==> config.mk <==
export PLATFORM = asap7
export DESIGN_NAME = multi_rail_monitor
export DESIGN_NICKNAME = d
export VERILOG_FILES = /design/src/rtl/multi_rail_monitor_pkg.sv /design/src/rtl/multi_rail_monitor_rail_supervisor.sv /design/src/rtl/multi_rail_monitor.sv
export SDC_FILE = /design/constraint.sdc
export NUM_CORES = 1
export LEC_CHECK = 0
export BUFFER_PORTS_ARGS = -buffer_cell BUFx2_ASAP7_75t_R
export CAP_MARGIN = 20
export CORE_MARGIN = 1
export CORE_UTILIZATION = 55
export CORNER = TC
export CTS_CLUSTER_DIAMETER = 20
export DETAILED_ROUTE_END_ITERATION = 10
export PLACE_DENSITY = 0.75
export SYNTH_ARGS = -nofsm -noshare
export SYNTH_HDL_FRONTEND = slang
export SYNTH_SLANG_ARGS = --single-unit
==> constraint.sdc <==
# times in ps, capacitances in fF
create_clock -name i_clk -period 1475 [get_ports i_clk]
set_clock_uncertainty 20 [all_clocks]
set_input_delay 73.75 -clock i_clk [delete_from_list [all_inputs] [get_ports i_clk]]
set_output_delay 73.75 -clock i_clk [all_outputs]
set_load 5 [all_outputs]
==> src/rtl/multi_rail_monitor_pkg.sv <==
// Shared definitions for the multi-rail power supervisor:
// the per-rail state encoding and a small fault-state helper.
package multi_rail_monitor_pkg;

  localparam int STATE_WIDTH = 3;

  typedef enum logic [STATE_WIDTH-1:0] {
    ST_OFF     = 3'd0,
    ST_STARTUP = 3'd1,
    ST_GOOD    = 3'd2,
    ST_VFAULT  = 3'd3,
    ST_IFAULT  = 3'd4
  } rail_state_t;

  // True for either latched fault state
  function automatic logic is_fault(input rail_state_t s);
    return (s == ST_VFAULT) || (s == ST_IFAULT);
  endfunction

endpackage

==> src/rtl/multi_rail_monitor_rail_supervisor.sv <==
// One rail's supervision FSM: stability window before GOOD, fault filter
// window while GOOD, and fault latching until an explicit clear.
// Next-state flags are exported so the top level can build aggregate
// flags that line up with the registered per-rail outputs.
module rail_supervisor
  import multi_rail_monitor_pkg::*;
#(
  parameter int STARTUP_DELAY = 0,
  parameter int ERROR_DELAY   = 0,
  parameter int COUNTER_WIDTH = 23
) (
  input  logic clk,
  input  logic rst,
  input  logic enable,
  input  logic voltage_good,
  input  logic current_good,
  input  logic fault_clear,
  output logic rail_good,
  output logic voltage_fault,
  output logic current_fault,
  output logic good_next,
  output logic fault_next
);

  localparam logic [COUNTER_WIDTH-1:0] START_LIMIT = COUNTER_WIDTH'(STARTUP_DELAY);
  localparam logic [COUNTER_WIDTH-1:0] ERROR_LIMIT = COUNTER_WIDTH'(ERROR_DELAY);

  rail_state_t              state_reg, state_next;
  logic [COUNTER_WIDTH-1:0] count_reg, count_next;
  logic                     sample_ok;

  assign sample_ok = voltage_good & current_good;

  // Next-state and counter logic; the counter restarts on every state change,
  // so the equality compares always fire before it could saturate
  always_comb begin
    state_next = state_reg;
    count_next = count_reg;
    unique case (state_reg)
      ST_OFF: begin
        if (enable) state_next = ST_STARTUP;
      end
      ST_STARTUP: begin
        if (!enable) begin
          state_next = ST_OFF;
        end else if (sample_ok) begin
          if (count_reg == START_LIMIT) state_next = ST_GOOD;
          else                          count_next = count_reg + 1'b1;
        end else begin
          count_next = '0;
        end
      end
      ST_GOOD: begin
        if (!enable) begin
          state_next = ST_OFF;
        end else if (!sample_ok) begin
          // Voltage fault takes priority when both comparators are low
          if (count_reg == ERROR_LIMIT) state_next = voltage_good ? ST_IFAULT : ST_VFAULT;
          else                          count_next = count_reg + 1'b1;
        end else begin
          count_next = '0;
        end
      end
      ST_VFAULT, ST_IFAULT: begin
        if (fault_clear) state_next = enable ? ST_STARTUP : ST_OFF;
      end
      default: state_next = ST_OFF;
    endcase
    if (state_next != state_reg) count_next = '0;
  end

  assign good_next  = (state_next == ST_GOOD);
  assign fault_next = is_fault(state_next);

  // State, counter and decoded status LEDs
  always_ff @(posedge clk or posedge rst) begin
    if (rst) begin
      state_reg     <= ST_OFF;
      count_reg     <= '0;
      rail_good     <= 1'b0;
      voltage_fault <= 1'b0;
      current_fault <= 1'b0;
    end else begin
      state_reg     <= state_next;
      count_reg     <= count_next;
      rail_good     <= (state_next == ST_GOOD);
      voltage_fault <= (state_next == ST_VFAULT);
      current_fault <= (state_next == ST_IFAULT);
    end
  end

endmodule

==> src/rtl/multi_rail_monitor.sv <==
// Multi-rail power supervisor top: one rail_supervisor per rail, plus
// aggregate good/fault flags and the fault-shutdown enable register.
module multi_rail_monitor
  import multi_rail_monitor_pkg::*;
#(
  parameter int NUM_RAILS      = 4,
  parameter int STARTUP_DELAY  = 0,
  parameter int ERROR_DELAY    = 0,
  parameter int COUNTER_WIDTH  = 23,
  parameter int FAULT_SHUTDOWN = 1
) (
  input  logic                 i_clk,
  input  logic                 i_rst,
  input  logic [NUM_RAILS-1:0] i_enable,
  input  logic [NUM_RAILS-1:0] i_voltageGood,
  input  logic [NUM_RAILS-1:0] i_currentGood,
  input  logic                 i_faultClear,
  output logic [NUM_RAILS-1:0] o_railEnable,
  output logic [NUM_RAILS-1:0] o_railGood,
  output logic [NUM_RAILS-1:0] o_voltageFault,
  output logic [NUM_RAILS-1:0] o_currentFault,
  output logic                 o_allGood,
  output logic                 o_anyFault
);

  logic [NUM_RAILS-1:0] good_next;
  logic [NUM_RAILS-1:0] fault_next;
  logic                 any_fault_next;
  logic                 all_good_next;
  logic                 shutdown_next;
  logic [NUM_RAILS-1:0] rail_enable_reg;
  logic                 all_good_reg;
  logic                 any_fault_reg;

  generate
    for (genvar gi = 0; gi < NUM_RAILS; gi++) begin : g_rail
      rail_supervisor #(
        .STARTUP_DELAY (STARTUP_DELAY),
        .ERROR_DELAY   (ERROR_DELAY),
        .COUNTER_WIDTH (COUNTER_WIDTH)
      ) u_rail (
        .clk           (i_clk),
        .rst           (i_rst),
        .enable        (i_enable[gi]),
        .voltage_good  (i_voltageGood[gi]),
        .current_good  (i_currentGood[gi]),
        .fault_clear   (i_faultClear),
        .rail_good     (o_railGood[gi]),
        .voltage_fault (o_voltageFault[gi]),
        .current_fault (o_currentFault[gi]),
        .good_next     (good_next[gi]),
        .fault_next    (fault_next[gi])
      );
    end
  endgenerate

  // Aggregates from next-state so they align with the per-rail outputs
  always_comb begin
    any_fault_next = |fault_next;
    all_good_next  = (|i_enable) && (&(good_next | ~i_enable));
    shutdown_next  = (FAULT_SHUTDOWN != 0) && any_fault_next;
  end

  // Registered rail enables and aggregate flags
  always_ff @(posedge i_clk or posedge i_rst) begin
    if (i_rst) begin
      rail_enable_reg <= '0;
      all_good_reg    <= 1'b0;
      any_fault_reg   <= 1'b0;
    end else begin
      rail_enable_reg <= i_enable & ~{NUM_RAILS{shutdown_next}};
      all_good_reg    <= all_good_next;
      any_fault_reg   <= any_fault_next;
    end
  end

  assign o_railEnable = rail_enable_reg;
  assign o_allGood    = all_good_reg;
  assign o_anyFault   = any_fault_reg;

endmodule

==> flow_metrics.tcl, run 1 <==
set metrics [dict create \
    status "complete, but fails checks" \
    violations "negative hold slack" \
    required_ps 1518 \
    final_core_util 0.622 \
    cp-start-kind "register" \
    internal_power_uw 145 \
    synthXorXnorAreaFrac 0.0228 \
    dpl.hpwl_mm 1.30 \
    path_class "register to register" \
    endpoint_kind "register" \
    path_max_fanout 6 \
    finalSetupViolCount 0 \
    largest_reg_flops 92 \
    place_area_um2 113 \
    p_sw_uw 83.3 \
    routed-wl-m4_um 181 \
    grt_usage 0.0936 \
    worstHoldPathType "primary input to async pin" \
    synth_adder_area_share 0 \
    finalNetCount 947 \
    slew_viol_final 0 \
    dieHeight_um 15.9 \
    p_total_uw 229 \
    power_frac_clock 0.458 \
    tightestPinTransition_ps 244 \
    fp-row-count 51 \
    insertedDiodeCount 0 \
    root_buffer "BUFx4" \
    final_hold_viol_count 12 \
    synth.most_common_cell "INVx1" \
    cts.reportedPaths.clkPinSlew_ps 15 \
    async_flop_share 1.00 \
    clk_latency_ps 84 \
    synthTopCellsByCount "INVx1 (122), DFFASRHQNx1 (118), AO21x1 (89), AND3x1 (53), AND4x1 (47)" \
    synth-simple-area-share 0.290 \
    cts_resized 0 \
    cts_tree "done" \
    swShare 0.364 \
    nFillCells 1066 \
    numCtsBuffers 17 \
    fin_hold_ws_ps -2.22 \
    synth_ff_type "DFFASRHQNx1" \
    final_layout_size_suffix_gt1_frac 0.188 \
    io-pin-count 33 \
    first_global_vias 6757 \
    synth_cell_types 32 \
    slew_headroom 0.236 \
    drc 0 \
    ir_drop_uv 861 \
    firstDrtPassIters 3 \
    startpoint "g_rail[0].u_rail.count_reg[3]" \
    power.leakage_uw 0.0888 \
    htreeDepth 4 \
    vias 7682 \
    crit_arrival_ps 562 \
    rsz0062_at_grt "no" \
    fmax_mhz 1930 \
    synth_compound_area_frac 0.182 \
    dieArea_um2 251 \
    route.m3.wl_um 924 \
    final_antenna_net_count 0 \
    grt_max_degree 68 \
    routedWlPerCell_um 1.79 \
    core_area_um2 190 \
    fin_crit_ps 519 \
    drt-initial-drc-count 232 \
    clk_path_buf_depth 2 \
    die_w_um 15.9 \
    wl_m2_um 738 \
    synth_comb_area_leader "simple AND/OR/NAND/NOR gates" \
    place.gp.congestion 0.547 \
    setup_tns_ps 0 \
    routed_wl_mm 1.87 \
    p_per_area_nw_per_um2 1930 \
    synth.largest_area_cell "DFFASRHQNx1" \
    maxCapViolCount 0 \
    reg2reg_from "g_rail[0].u_rail.count_reg[3]" \
    seqPwrFrac 0.270 \
    synth_top_area_share 0.424 \
    syn-cell-area_um2 106 \
    top_layer_used "M5" \
    fin_area_um2 118 \
    avgViaCountPerCell 7.34 \
    io_buffers 32 \
    syn_area_per_cell_um2 0.132 \
    fin_crit_sh 0.352 \
    area_growth_pct 12.2 \
    grt_overflow_total 0 \
    yosys_warnings 1 \
    cts_num_sinks 118 \
    grt_pass1_wl_mm 3.09 \
    initial_core_util 0.554 \
    synthTopCellsByArea "DFFASRHQNx1 (42%), AO21x1 (7.4%), INVx1 (5.1%)" \
    pwr-share-comb 0.272 \
    syn_inst 802 \
    ys_seq_area_frac 0.424 \
    ys_seq_elements 118 \
]
routing by layer:
layer	GRT usage	vias up
M7	0	-
M6	0	0
M5	0.0197	0
M4	0.0294	34
M3	0.184	434
M2	0.227	4241
M1	-	2973
cell type report:
class / count / area [um^2] / area share
Clock buffer: 23 / 4.34 / 0.0367
Clock inverter: 9 / 0.802 / 0.00677
Inverter: 122 / 5.37 / 0.0453
Multi-Input combinational cell: 517 / 52.2 / 0.441
Sequential cell: 118 / 44.7 / 0.378
Tap cell: 102 / 2.97 / 0.0251
Tie cell: 118 / 5.16 / 0.0436
Timing Repair Buffer: 38 / 2.78 / 0.0235
logic make-up after synthesis:
kind of cell           Yosys count
AO/OA/AOI/OAI                  180
buffers and inverters          166
XOR/XNOR                        15
other                            1
AND/OR/NAND/NOR                322
flip-flops                     118
placed cells by master (no fill, tap or decap), types with 17 or more instances in the layout:
cell type,Yosys,routed
INVx1,122,121
DFFASRHQNx1,118,118
TIEHIx1,1,118
AO21x1,89,89
AND3x1,53,53
AND4x1,47,47
OR3x1,46,46
AND2x2,42,42
BUFx2,44,38
NAND2x1,29,29
OAI21x1,27,27
OR4x1,24,24
OR2x2,24,24
NOR2x1,20,20
BUFx10,0,17
worst paths after layout:
check                                                 end  slack, ps  cells after the start
max                        g_rail[0].u_rail.count_reg[22]        956                      9
min                         g_rail[2].u_rail.count_reg[9]         -2                      2
max reg2reg                g_rail[0].u_rail.count_reg[22]        956                      9
min reg2reg                g_rail[2].u_rail.count_reg[17]         44                      1
max in group asynchronous  g_rail[0].u_rail.count_reg[17]       1276                      3
min in group i_clk         g_rail[1].u_rail.current_fault          5                      2
metrics by stage:
step | worst slack [ps] | hold slack (ps) | cells
CTS | 960 | 0.142 | 1046
finish | 956 | -2.22 | 1047
detailed placement | 948 | 44.6 | 1010
floorplan | 986 | 40.6 | 919
global route | 942 | 0.371 | 1047
global placement | 956 | 44.7 | 1010
power by group through the flow:
stage	clock [uW]	sequential [uW]	combinational [uW]
after global placement	0	63.0	61.2
after floorplan	0	61.8	57.9
after detailed placement	0	63.0	61.5
after CTS	106	61.7	61.8
final	105	61.7	62.2
after global routing	109	61.9	65.5
worst max-delay path, stage by stage (launching register included):
cell and delay (ps):
DFFASRHQNx1 73, OR5x1 67, OR4x1 58, OR5x1 65
OR4x1 51, OR5x1 57, OR3x1 41, INVx1 16
AND4x1 31, AO21x1 17
repair_timing:
item | in CTS | in global routing
setup buffers | 0 | 0
endpoints found under the hold margin | 4 | 1
hold buffers | 4 | 1
(Power assumes the default switching activity.)
==> run 2: changes to the inputs <==
clock period = 501 ps   (was 1475 ps; I/O delays follow)
==> flow_metrics.tcl, run 2 (synthesized netlist as in run 1, its figures left out) <==
set metrics [dict create \
    drc 0 \
    dieArea_um2 251 \
    cts_num_sinks 118 \
    grt_pass1_wl_mm 3.16 \
    cp_num_buf_inv 1 \
    final_antenna_net_count 0 \
    clk_latency_ps 83 \
    finalNetCount 1009 \
    vias 7814 \
    crit_arrival_ps 529 \
    cpMostUsedCell "OR5x1" \
    route.m3.wl_um 933 \
    place.gp.congestion 0.565 \
    p_per_area_nw_per_um2 5660 \
    worstHoldPathType "primary input to register" \
    cts_resized 0 \
    io-pin-count 33 \
    maxCapViolCount 0 \
    power.leakage_uw 0.0974 \
    drt-initial-drc-count 223 \
    path_max_fanout 6 \
    setup_tns_ps 0 \
    hold_buffers 39 \
    fmax_mhz 2060 \
    final_hold_viol_count 0 \
    routed_wl_mm 1.88 \
    initial_core_util 0.554 \
    wl_m2_um 760 \
    finalSetupViolCount 0 \
    path_cells "OR5x1 > OR4x1 > OR5x1 > OR4x1 > OR5x1 > OR3x1 > INVx1 > AND4x1 > AO21x1" \
    fin_crit_sh 0.971 \
    largest_reg_flops 92 \
    slew_headroom 0.358 \
    grt_overflow_total 0 \
    core_area_um2 190 \
    fp-row-count 51 \
    first_global_vias 7044 \
    clk_path_buf_depth 2 \
    fin_ws_ps 14.5 \
    tightestPinTransition_ps 205 \
    mostFrequentLayoutCells "INVx1 (121), DFFASRHQNx1 (118), TIEHIx1 (118), AO21x1 (89), BUFx2 (73)" \
    required_ps 543 \
    dp_slack_ps 19.6 \
    insertedDiodeCount 0 \
    cp-start-kind "register" \
    root_buffer "BUFx4" \
    slew_viol_final 0 \
    numCtsBuffers 17 \
    grt_max_degree 70 \
    slowest_delay_ps 68 \
    grt_usage 0.0944 \
    cp_slowest_cell "DFFASRHQNx1" \
    path_delay_family "simple AND/OR/NAND/NOR gates" \
    mostFrequentLayoutCell "INVx1" \
    postCtsSetupBuffers 0 \
    firstDrtPassIters 4 \
    final_layout_size_suffix_gt1_frac 0.238 \
    die_w_um 15.9 \
    htreeDepth 4 \
    dieHeight_um 15.9 \
    endpoint_kind "register" \
    rsz0062_at_grt "no" \
    cts.reportedPaths.clkPinSlew_ps 15 \
    status "finished, final reports clean" \
    routed-wl-m4_um 159 \
    ir_drop_uv 2240 \
    dpl.hpwl_mm 1.33 \
    fin_crit_ps 486 \
    routedWlPerCell_um 1.70 \
    io_buffers 32 \
    area_growth_pct 17.2 \
    avgViaCountPerCell 7.05 \
    path_class "register to register" \
    cts_tree "done" \
]
==> run 2: cell types whose count changed in the layout (fill, tap and decap cells not counted), sizes merged <==
cell,delta
INV,-5
BUF,+66
==> run 2: final cells by class <==
cell class                      instances  area, um^2
Fill cell                            1060        66.7
Multi-Input combinational cell        517        52.2
Sequential cell                       118        44.7
Timing Repair Buffer                  100        7.83
Inverter                              122        5.37
Tie cell                              118        5.16
Clock buffer                           27        5.09
Tap cell                              102        2.97
Clock inverter                          4       0.321
==> run 2: path summary, 6_finish.rpt <==
check	start	to	slack [ps]	cells after the start
hold reg to reg	g_rail[2].u_rail.count_reg[17]	g_rail[2].u_rail.count_reg[17]	45	1
max in group asynchronous	i_rst	g_rail[0].u_rail.count_reg[22]	324	5
setup / recovery	g_rail[0].u_rail.count_reg[4]	g_rail[0].u_rail.count_reg[22]	15	9
min in group asynchronous	i_rst	g_rail[2].u_rail.count_reg[7]	5	4
setup reg to reg	g_rail[0].u_rail.count_reg[4]	g_rail[0].u_rail.count_reg[22]	15	9
hold / removal	i_currentGood[1]	g_rail[1].u_rail.state_reg[1]	3	5
==> run 2: routing by layer <==
layer / part of all wire / vias up / GRT usage
M1: - / 3096 / -
M2: 0.40 / 4323 / 0.235
M3: 0.50 / 365 / 0.184
M4: 0.084 / 30 / 0.0229
M5: 0.016 / 0 / 0.0212
M6: 0 / 0 / 0
M7: 0 / - / 0
==> run 2: power breakdown <==
| group | total, uW | internal [uW] | switching, uW |
|---|---|---|---|
| clock | 323 | 209 | 113 |
| sequential | 179 | 171 | 7.84 |
| combinational | 199 | 82.0 | 117 |
| total | 701 | 463 | 238 |
==> run 2: worst min-delay path, cell delays in order <==
cell and delay (ps):
BUFx2 16, INVx1 7, AND4x1 22, NOR2x1 12, OR4x1 19
==> run 2: metrics by stage <==
stage          area, um^2  hold slack (ps)  std cells  power [uW]   util
3_3_place_gp          115             34.5       1038         374  0.606
3_5_place_dp          115             34.2       1038         375  0.606
5_1_grt               124             3.99       1108         725  0.650
4_1_cts               124             1.26       1108         704  0.650
2_1_floorplan         111             6.68        919         352      -
6_report              124             3.15       1108         701  0.650
